===== config.mk =====
export PLATFORM = ihp-sg13g2
export DESIGN_NAME = ifetch_unit
export DESIGN_NICKNAME = d
export VERILOG_FILES = /design/src/rtl/mips_pkg.sv /design/src/rtl/ifetch_skid.sv /design/src/rtl/ifetch_unit.sv
export SDC_FILE = /design/constraint.sdc
export NUM_CORES = 1
export LEC_CHECK = 0
export ABC_AREA = 1
export BUFFER_PORTS_ARGS = -buffer_cell sg13g2_buf_2
export CORE_MARGIN = 35
export CORE_UTILIZATION = 55
export CTS_CLUSTER_SIZE = 6
export DETAILED_ROUTE_END_ITERATION = 6
export GPL_ROUTABILITY_DRIVEN = 1
export PLACE_DENSITY = 0.91
export SKIP_LAST_GASP = 1
export SLEW_MARGIN = 10
export SYNTH_ARGS = -nofsm -noshare
export SYNTH_HDL_FRONTEND = slang
export SYNTH_SLANG_ARGS = --single-unit

===== constraint.sdc =====
create_clock -name clk -period 2.5 [get_ports clk]
set_input_delay 0.25 -clock clk [delete_from_list [all_inputs] [get_ports clk]]
set_output_delay 0.25 -clock clk [all_outputs]
set_load 0.05 [all_outputs]

===== src/rtl/mips_pkg.sv =====
// mips_pkg: shared types and constants for the MIPS simple core
package mips_pkg;
  localparam int INSTR_W = 32;
  localparam logic [31:0] DEFAULT_RESET_PC = 32'h0000_0000;
  typedef enum logic [1:0] {ISSUE, WAIT, DROP} fetch_state_t;
  typedef struct packed {
    logic [INSTR_W-1:0] instr;
    logic [31:0]        pc4;
  } fetch_entry_t;
endpackage


===== src/rtl/ifetch_skid.sv =====
// ifetch_skid: output register plus one-entry skid buffer for fetched instructions
module ifetch_skid
  import mips_pkg::*;
(
  input  logic         clk,
  input  logic         rst_n,
  input  logic         push,
  input  logic         pop,
  input  logic         flush,
  input  fetch_entry_t din,
  output fetch_entry_t dout,
  output logic [1:0]   count,
  output logic         full,
  output logic         empty
);
  fetch_entry_t skid;
  logic out_v, skid_v;
  // a push never meets a full skid: the fetch side only issues while the skid is empty
  always_ff @(posedge clk or negedge rst_n)
    if (!rst_n) begin
      dout   <= '0;
      skid   <= '0;
      out_v  <= 1'b0;
      skid_v <= 1'b0;
    end else if (flush) begin
      out_v  <= 1'b0;
      skid_v <= 1'b0;
    end else if (pop && skid_v) begin
      dout   <= skid;
      skid_v <= 1'b0;
    end else if (push && (!out_v || pop)) begin
      dout  <= din;
      out_v <= 1'b1;
    end else if (push) begin
      skid   <= din;
      skid_v <= 1'b1;
    end else if (pop)
      out_v <= 1'b0;
  assign count = {1'b0, out_v} + {1'b0, skid_v};
  assign full  = skid_v;
  assign empty = !out_v;
endmodule


===== src/rtl/ifetch_unit.sv =====
// ifetch_unit: PC, single-outstanding imem req/ack fetch FSM and redirect handling
module ifetch_unit
  import mips_pkg::*;
#(
  parameter logic [31:0] RESET_PC = DEFAULT_RESET_PC
) (
  input  logic               clk,
  input  logic               rst_n,
  output logic               imem_req,
  output logic [31:0]        imem_addr,
  input  logic               imem_ack,
  input  logic [INSTR_W-1:0] imem_rdata,
  output logic               if_valid,
  output logic [INSTR_W-1:0] if_instr,
  output logic [31:0]        if_pc4,
  input  logic               id_ready,
  input  logic               redirect,
  input  logic [31:0]        redirect_pc
);
  fetch_state_t state, state_d;
  logic [31:0] pc, pc_d, pc_inc, addr_d;
  logic req_d, ack, push, pop, full, empty;
  logic [1:0] count_unused;
  fetch_entry_t din, dout;
  assign ack    = imem_req && imem_ack;
  assign pop    = if_valid && id_ready && !redirect;
  assign pc_inc = pc + 32'd4;
  assign din    = '{instr: imem_rdata, pc4: pc_inc};
  always_ff @(posedge clk or negedge rst_n)
    if (!rst_n) begin
      state     <= ISSUE;
      pc        <= RESET_PC;
      imem_req  <= 1'b0;
      imem_addr <= RESET_PC;
    end else begin
      state     <= state_d;
      pc        <= pc_d;
      imem_req  <= req_d;
      imem_addr <= addr_d;
    end
  always_comb begin
    state_d = state;
    pc_d    = pc;
    req_d   = imem_req;
    addr_d  = imem_addr;
    push    = 1'b0;
    case (state)
      ISSUE: if (!full) begin
        req_d   = 1'b1;
        addr_d  = pc;
        state_d = WAIT;
      end
      WAIT: if (ack) begin
        req_d   = 1'b0;
        push    = 1'b1;
        pc_d    = pc_inc;
        state_d = ISSUE;
      end
      DROP: if (ack) begin
        req_d   = 1'b0;
        state_d = ISSUE;
      end
    endcase
    // redirect wins; any request still open after this edge belongs to the old path
    if (redirect) begin
      push    = 1'b0;
      pc_d    = {redirect_pc[31:2], 2'b00};
      req_d   = ack ? 1'b0 : req_d;
      state_d = ack ? ISSUE : (state_d == ISSUE ? ISSUE : DROP);
    end
  end
  ifetch_skid u_skid (
    .clk   (clk),
    .rst_n (rst_n),
    .push  (push),
    .pop   (pop),
    .flush (redirect),
    .din   (din),
    .dout  (dout),
    .count (count_unused),
    .full  (full),
    .empty (empty)
  );
  assign if_valid = !empty;
  assign if_instr = dout.instr;
  assign if_pc4   = dout.pc4;
endmodule


; Yosys cells after proc, flatten, opt, wreduce, memory -nomap -nowiden
; Index checks and enable logic that the tools add are counted.
[totals]
ff_bits = 197
inputBits = 69
output_inout_bits = 98
[classes]
addsub = 1
n_eq_ne = 5
muxes = 28
bitwise_logic = 4
reduce_logical = 22
[op_table]
columns = op, n
row1 = 64-bit 2-to-1 mux, 2
row2 = 32-bit 2-to-1 mux, 3
row3 = "32-bit by 3-bit adder with 32-bit output, second input constant", 1
row4 = 1-bit 2-to-1 mux, 16
row5 = 2-bit 2-to-1 mux, 5
row6 = 2-bit AND reduction, 4
row7 = 2-bit nonzero test, 3
row8 = 3-bit nonzero test, 2
row9 = 1-bit logical AND, 5
row10 = 2-bit zero test, 2
row11 = 1-bit inverter, 4
row12 = 2-bit one-hot mux with 2 select lines, 1
row13 = 4-bit AND reduction, 1
row14 = "3-bit by 2-bit inequality test with 1-bit output, second input constant", 1
row15 = "3-bit inequality test, second input constant", 1
row16 = 3-bit AND reduction, 1
row17 = "2-bit by 1-bit == test with 1-bit output, second input constant", 1
row18 = "2-bit == test, second input constant", 1
row19 = 1-bit zero test, 2
row20 = "2-bit inequality test, second input constant", 1
row21 = 1-bit one-hot mux with 2 select lines, 1
row22 = 2-bit OR reduction, 1
row23 = 1-bit logical OR, 1

; Depth between registers and ports, before layout
; Gate-level depths: netlist of the first run.
[logic_depth]
depth_word = 8
mapped_depth = 14

; Modules after synthesis
; From an unflattened synthesis of the first run, not the netlist that was laid out.
[hier_totals]
cells_unflattened = 1081
area_unflattened_um2 = 17610.4
[by_module_without_submodules]
columns = mod, n_inst, cells_each, area_per_inst_um2, seq_area_each_um2
row1 = ifetch_skid, 1, 716, 11922.4, 6368.5
row2 = ifetch_unit, 1, 365, 5688.0, 3086.3

; Least setup slack after synthesis of the first run
; OpenSTA, ideal clock, no wires.
[synth_path]
path_kind = register to register
start = register pc[2]
end = register, netlist name u_skid.dout[31]
setup_time_ns = 0.121
t_arrival_ns = 2.039
path_slack_ns = 0.340
path_stages_with_launch = 14
path_cell_list = dfrbpq_1 > nand2_2 > nor3_2 > nand4_1 > nor3_2 > nand4_1 > nor3_2 > nand3_1 > nor3_2 > nand3_1 > nor3_2 > nand3_1 > nand3_1 > nand2_1
[synth_between]
elab_chain_cells = 3
[synth_lines]
columns = element, line
row1 = start: declaration, ifetch_unit.sv:21  ; logic [31:0] pc, pc_d, pc_inc, addr_d;
row2 = start signal: assignment, ifetch_unit.sv:37  ; pc <= pc_d;
row3 = 32-bit by 3-bit adder with 32-bit output, ifetch_unit.sv:27  ; assign pc_inc = pc + 32'd4;
row4 = 64-bit 2-to-1 mux, ifetch_skid.sv:31  ; end else if (push && (!out_v || pop)) begin
row5 = 64-bit 2-to-1 mux, ifetch_skid.sv:28  ; end else if (pop && skid_v) begin
; Every way passes these cells. The select of a mux whose other input is x is not followed.
; A chain may end at the register's enable or synchronous reset.

; Worst setup path in the final report of the first run
[layout_path]
start = register pc[2]
end = register, netlist name u_skid.dout[29]
[layout_between]
elab_chain_cells = 3
[layout_lines]
columns = element, line
row1 = 32-bit by 3-bit adder with 32-bit output, ifetch_unit.sv:27
row2 = 64-bit 2-to-1 mux, ifetch_skid.sv:31
row3 = 64-bit 2-to-1 mux, ifetch_skid.sv:28
; Every way passes these cells. The select of a mux whose other input is x is not followed.

==> flow_metrics.py, run 1 <==
metrics = {
    "logic_synthesis": {
        "ys_top_cells_by_area": "dfrbpq_1 (64%), o21ai_1 (8.3%), a22oi_1 (6.3%)",
        "syn_inst": 772,
        "ys_ff_latch": 189,
        "yosysMostFrequentCell": "dfrbpq_1",
        "yosys.area.top_type": "dfrbpq_1",
        "syn_area_um2": 14500,
        "synth_top_area_share": 0.638,
        "syn_avg_cell_area_um2": 18.8,
        "yosysUniqueCellTypes": 22,
        "synth_commonest_cells": "dfrbpq_1 (189), o21ai_1 (133), nand2_1 (105), a22oi_1 (84), inv_1 (76)",
        "synth_warnings": 1,
        "synth_flop_cell": "dfrbpq_1",
        "yosysSeqAreaShare": 0.638,
    },
    "min_path": {
        "min_delay_worst_endpoint": "u_skid.skid[38]$_DFFE_PN0P_",
        "min-delay-start": "imem_rdata[6]",
        "hp-class": "input port to flop",
        "holdPathStages": 3,
    },
    "worst_setup_path": {
        "crit_path_frequent_cell": "nor3_2",
        "start_kind": "flop",
        "cp.required_ns": 2.73,
        "cpPeakStageDelay_ns": 0.23,
        "regToRegStartpoint": "pc[2]$_DFFE_PN0P_",
        "path_delay_family": "simple AND/OR/NAND/NOR gates",
        "r2r_slack_ns": 0.05,
        "end_kind": "flop",
        "r2r-end": "u_skid.dout[29]$_DFFE_PN0P_",
        "critPathSlowestCell": "nor3_2",
        "worst_r2r_path_depth": 13,
        "path_cells": "nand2_2 > nor3_2 > nand4_1 > nor3_2 > nand4_1 > buf_2 > nor3_2 > nand3_1 > nor3_2 > nand3_1 > nor3_2 > xnor2_1 > o21ai_1",
        "worstPathMaxFanout": 4,
        "critical_path_buf_inv_count": 1,
        "path_class": "flop to flop",
        "critical_path_arrival_ns": 2.68,
    },
    "clocking": {
        "cts_tree": "built",
        "cts.path.max_buffers": 3,
        "clockRootBuffer": "buf_8",
        "h-tree-depth": 5,
        "hold_buffers": 0,
        "clock_sinks": 189,
        "clk_latency_ns": 0.38,
        "numCtsBuffers": 49,
        "clk_pin_slew_ns": 0.03,
    },
    "power": {
        "total_power_mw": 11.0,
        "intPower_mw": 7.86,
        "pwr-share-comb": 0.242,
        "swShare": 0.289,
        "power.leakage_nw": 634,
        "power_density_nw_per_um2": 615,
        "clock_power_share": 0.257,
        "power.share.sequential": 0.501,
        "power.switching_mw": 3.19,
        "ir_drop_mv": 15.3,
    },
    "detailed_routing": {
        "vias": 6868,
        "drt_iter0_drc": 454,
        "remaining_drc_errors": 0,
        "metal2_length_um": 18500,
        "top_layer": "Metal5",
        "wl_metal4_um": 1800,
        "viasPerCell": 6.55,
        "metal3_length_um": 14600,
        "first_pass_iters": 5,
        "routed_wl_um": 34800,
        "routedWlPerCell_um": 33.2,
        "antenna_left": 0,
    },
    "layout": {
        "fillers": 1083,
        "final_nets": 1116,
        "syn_to_final_growth_pct": 23.8,
        "final_core_util": 0.697,
        "drive_gt1_frac": 0.216,
        "num_antenna_cells": 0,
        "fin_area_um2": 18000,
    },
    "placement": {
        "hpwlAfterDp_um": 26400,
        "gp_congestion": 0.528,
        "pre_cts_ws_ns": 0.0271,
        "placement.cell_area_um2": 16300,
        "placement.io_buffers": 160,
    },
    "timing": {
        "fin_ws_ns": 0.0512,
        "rsz0062_at_grt": "yes",
        "hold_violations": 0,
        "finClkSkew_ns": 0.00761,
        "period_minus_slack_ns": 2.45,
        "worst_pin_slew_ns": 0.354,
        "max_freq_ghz": 0.408,
        "setup_viol": 0,
        "drv_fanout": 1,
        "finalMaxSlewViolations": 0,
        "period_share": 0.980,
        "max_slew_margin": 0.859,
    },
    "floorplanning": {
        "num_io_pins": 167,
        "dieArea_um2": 54000,
        "coreArea_um2": 25800,
        "die_h_um": 232,
        "nWellTaps": 0,
        "start_util": 0.564,
        "dieWidth_um": 232,
        "rows": 42,
    },
    "global_route": {
        "grt_first_pass_wirelength_um": 51100,
        "grt_overflow": 0,
        "grt_use_total": 0.0825,
        "grt_pass1_vias": 6791,
        "grt_max_degree": 17,
        "antenna_found_initial": 0,
    },
    "run": {
        "maxCapViolCount": 0,
    },
    "run_status": {
        "outcome": "complete, but fails checks",
        "failed_checks": "max-fanout violations",
    },
}
[worst max-delay path by stage]
stage          cells after the start              start                     endpoint
6_report                          13  pc[2]$_DFFE_PN0P_  u_skid.dout[29]$_DFFE_PN0P_
5_1_grt                           13  pc[2]$_DFFE_PN0P_  u_skid.dout[29]$_DFFE_PN0P_
4_1_cts                           13  pc[2]$_DFFE_PN0P_  u_skid.dout[25]$_DFFE_PN0P_
3_5_place_dp                      12  pc[3]$_DFFE_PN0P_  u_skid.dout[29]$_DFFE_PN0P_
3_3_place_gp                      13  pc[2]$_DFFE_PN0P_  u_skid.skid[31]$_DFFE_PN0P_
2_1_floorplan                     13  pc[2]$_DFFE_PN0P_  u_skid.dout[31]$_DFFE_PN0P_
[layout by cell type, fill, tap and decap left out, types with 2 or more instances in the layout]
| cell type | synthesis | routed |
|---|---|---|
| dfrbpq_1 | 189 | 187 |
| buf_2 | 2 | 164 |
| o21ai_1 | 133 | 133 |
| buf_1 | 48 | 107 |
| nand2_1 | 105 | 104 |
| a22oi_1 | 84 | 84 |
| inv_1 | 76 | 79 |
| buf_8 | 0 | 33 |
| mux2_1 | 30 | 30 |
| nor2_1 | 26 | 26 |
| nand3_1 | 23 | 23 |
| a21oi_1 | 20 | 20 |
| buf_16 | 0 | 16 |
| xnor2_1 | 15 | 15 |
| nor3_2 | 5 | 5 |
| nand2_2 | 3 | 4 |
| nand2b_1 | 4 | 4 |
| tielo | 1 | 4 |
| nor3_1 | 2 | 2 |
| nand4_1 | 2 | 2 |
| dfrbpq_2 | 0 | 2 |
[state kept, by name, summed over array words and instances (netlist names)]
| signal | flops |
|---|---|
| u_skid.full | 1 |
| u_skid.out_v | 1 |
| state | 2 |
| u_skid.dout | 62 |
| imem_req | 1 |
| u_skid.skid | 62 |
| imem_addr | 30 |
| pc | 30 |
[power by group through the flow]
stage	logic, mW	registers [mW]	clock network (mW)
4_1_cts	2.71	5.53	2.84
2_1_floorplan	0.626	6.60	0
6_report	2.68	5.53	2.83
3_3_place_gp	2.63	5.52	0
5_1_grt	2.86	5.60	2.96
3_5_place_dp	2.69	5.55	0
[cell type report]
cell class	count	area [um^2]	area share
Clock inverter	3	16.3	0.000909
Timing Repair Buffer	271	2260	0.126
Clock buffer	49	1500	0.0837
Inverter	78	439	0.0244
Tie cell	4	29.0	0.00162
Sequential cell	189	9260	0.516
Multi-Input combinational cell	454	4450	0.248
[metrics by stage]
stage | setup TNS, ns | cells | hold WS [ns]
after floorplan | 0 | 775 | 0.268
after global placement | 0 | 983 | 0.277
after detailed placement | 0 | 983 | 0.281
after CTS | 0 | 1036 | 0.0438
after global routing | -0.798 | 1048 | 0.0424
final | 0 | 1048 | 0.0618
[worst reg2reg max path: cells and delay by family, from the launching register on]
kind	cells	stage delay [ns]
AO/OA/AOI/OAI	1	0.14
buffers and inverters	1	0.11
AND/OR/NAND/NOR	10	1.67
flip-flops	1	0.20
XOR/XNOR	1	0.18
[timing repair]
action	in CTS	in global routing
endpoints found under the hold margin	0	0
resized for setup	0	3
endpoints found under the setup margin	9	27
pin swaps	1	12
setup buffers	1	12
[metal layers]
metal,vias up,GRT usage
Metal5,-,0
Metal3,259,0.124
Metal2,3263,0.212
Metal4,2,0.00251
Metal1,3344,-
[kinds of logic after synthesis]
family	Yosys count	synth area share
AOI/OAI and AO/OA	238	0.159
DFF	189	0.638
and+or+nand+nor	170	0.0930
buffers and inverters	128	0.0555
muxes	30	0.0375
xor gates and xnor gates	16	0.0160
other	1	0.000500
Power figures use the tool's default switching activity.
==> run 2, diff against run 1 <==
- SETUP_SLACK_MARGIN: not set -> 0.5
==> run 2 against run 1 <==
The run still ends with max-fanout violations unresolved. Sequential cell count did not move. Total power barely moved. Non-clock buffer count rose by 27. Utilization rose by 1.2 points. Combinational power barely moved. Fmax rose by 12%. Register-to-register slack improved by 0.26 ns. Routed wire length rose by 0.88%. Critical path depth rose by 2. Via count rose by 1.5%. Highest routed layer unchanged.
==> flow_metrics.py, run 2 (same netlist as run 1, synthesis figures left out) <==
metrics = {
    "placement": {
        "hpwlAfterDp_um": 25700,
        "gp_congestion": 0.533,
        "dp.cells": 978,
        "placement.io_buffers": 160,
    },
    "layout": {
        "final_nets": 1143,
        "layout.cells.non_filler": 1077,
        "final_core_util": 0.709,
        "layout_commonest_cell": "dfrbpq_1",
        "mostFrequentLayoutCells": "dfrbpq_1 (185), buf_2 (170), o21ai_1 (133)",
        "drive_gt1_frac": 0.237,
        "syn_to_final_growth_pct": 25.9,
        "num_antenna_cells": 0,
        "reg_top3": "u_skid.dout (62), u_skid.skid (62)",
        "fillers": 1078,
    },
    "worst_setup_path": {
        "cp.required_ns": 2.74,
        "cpPeakStageDelay_ns": 0.22,
        "worstSetupStartpoint": "pc[5]$_DFFE_PN0P_",
        "worstPathMaxFanout": 5,
        "start_kind": "flop",
        "crit_path_frequent_cell": "nor3_2",
        "path_class": "flop to flop",
        "critical_path_arrival_ns": 2.42,
        "path_delay_family": "simple AND/OR/NAND/NOR gates",
        "regToRegStartpoint": "pc[5]$_DFFE_PN0P_",
        "path_cells": "inv_8 > nor3_2 > buf_1 > nand4_1 > nor3_2 > nand4_1 > nor3_2 > nand3_1 > nor3_2 > buf_2 > inv_2 > nor2_2 > nand3_1 > xnor2_1 > o21ai_1",
        "critPathSlowestCell": "dfrbpq_2",
        "end_kind": "flop",
        "critical_path_buf_inv_count": 4,
    },
    "power": {
        "clock_power_share": 0.256,
        "power.share.sequential": 0.500,
        "pwr-share-comb": 0.244,
        "swShare": 0.287,
        "power.leakage_nw": 617,
        "power_density_nw_per_um2": 605,
        "power.switching_mw": 3.17,
        "intPower_mw": 7.88,
        "ir_drop_mv": 17.3,
    },
    "detailed_routing": {
        "wl_metal4_um": 2170,
        "drt_iter0_drc": 415,
        "antenna_left": 0,
        "vias": 6969,
        "first_pass_iters": 5,
        "metal3_length_um": 14100,
        "viasPerCell": 6.47,
        "remaining_drc_errors": 0,
        "routed_wl_um": 35200,
        "routedWlPerCell_um": 32.6,
        "metal2_length_um": 18800,
    },
    "timing": {
        "period_minus_slack_ns": 2.18,
        "fin_tns_setup_ns": 0,
        "worst_pin_slew_ns": 0.408,
        "period_share": 0.874,
        "rsz0062_at_grt": "yes",
        "drv_fanout": 1,
        "finalMaxSlewViolations": 0,
        "max_freq_ghz": 0.458,
        "max_slew_margin": 0.837,
        "holdWs_ns": 0.0637,
        "hold_violations": 0,
        "setup_viol": 0,
        "finClkSkew_ns": 0.00515,
    },
    "global_route": {
        "grt-busiest-layer": "Metal2",
        "grt_pass1_vias": 6729,
        "grt_use_metal3": 0.120,
        "grt_util_metal2": 0.207,
        "grt_max_degree": 17,
        "grt_use_total": 0.0800,
        "grt_overflow": 0,
        "antenna_found_initial": 0,
        "grt_first_pass_wirelength_um": 49600,
        "use_metal4": 0.00212,
    },
    "run_status": {
        "failed_checks": "max-fanout violations",
        "outcome": "complete, but fails checks",
    },
    "clocking": {
        "hold_buffers": 0,
        "clock_sinks": 189,
        "cts_tree": "built",
        "h-tree-depth": 5,
        "clk_latency_ns": 0.37,
        "clockRootBuffer": "buf_8",
        "clk_pin_slew_ns": 0.03,
        "cts.path.max_buffers": 3,
        "numCtsBuffers": 49,
    },
    "min_path": {
        "min-delay-start": "imem_rdata[9]",
        "hp-class": "input port to flop",
    },
    "floorplanning": {
        "rows": 42,
        "dieArea_um2": 54000,
        "num_io_pins": 167,
        "nWellTaps": 0,
        "coreArea_um2": 25800,
        "dieWidth_um": 232,
        "die_h_um": 232,
        "start_util": 0.564,
    },
    "run": {
        "maxCapViolCount": 0,
    },
}
[run 2: worst paths after layout]
kind / to / slack [ns] / cells after the start
max: pc[25]$_DFFE_PN0P_ / 0.32 / 15
min: u_skid.skid[41]$_DFFE_PN0P_ / 0.06 / 3
max reg2reg: pc[25]$_DFFE_PN0P_ / 0.32 / 15
min reg2reg: u_skid.skid[17]$_DFFE_PN0P_ / 0.29 / 2
max in group asynchronous: u_skid.dout[12]$_DFFE_PN0P_ / 1.64 / 4
min in group asynchronous: pc[4]$_DFFE_PN0P_ / 0.13 / 1
[run 2: area by class of cell]
| cell class | count | area (um^2) | area share |
|---|---|---|---|
| flip-flops and latches | 189 | 9270 | 0.507 |
| tie cells | 4 | 29.0 | 0.00159 |
| repair buffers | 298 | 2490 | 0.136 |
| multi-input cells | 454 | 4500 | 0.246 |
| clock buffers | 51 | 1520 | 0.0831 |
| clock inverters | 3 | 16.3 | 0.000894 |
| inverters | 78 | 454 | 0.0248 |
[run 2: stage by stage]
step                      instance area (um^2)  setup slack (ns)  power (mW)
final                                    18300             0.315        11.1
after global routing                     18300             0.144        11.4
after CTS                                18100             0.356        11.1
after detailed placement                 16300             0.103        8.23
after global placement                   16300             0.242        8.15
after floorplan                          14600             0.370        7.23
[run 2: repair_timing]
action,4_1_cts,5_1_grt
setup endpoints to repair,37,59
resized for setup,4,25
setup buffers,31,14
pin swaps,17,20
[run 2: power by group through the flow]
| stage | sequential, mW | clock [mW] | combinational [mW] |
|---|---|---|---|
| after floorplan | 6.60 | 0 | 0.627 |
| after global placement | 5.53 | 0 | 2.62 |
| final | 5.53 | 2.82 | 2.70 |
| after global routing | 5.59 | 2.96 | 2.88 |
| after CTS | 5.52 | 2.84 | 2.71 |
| after detailed placement | 5.55 | 0 | 2.68 |
[run 2: worst min-delay path, cell delays in order]
cell     delay (ns)
buf_2          0.06
inv_1          0.04
a21oi_1        0.05
[run 2: layer usage]
metal   vias to the layer above  share of wire
Metal1                     3400              -
Metal4                        2          0.062
Metal3                      320           0.40
Metal5                        -         0.0014
Metal2                     3247           0.54
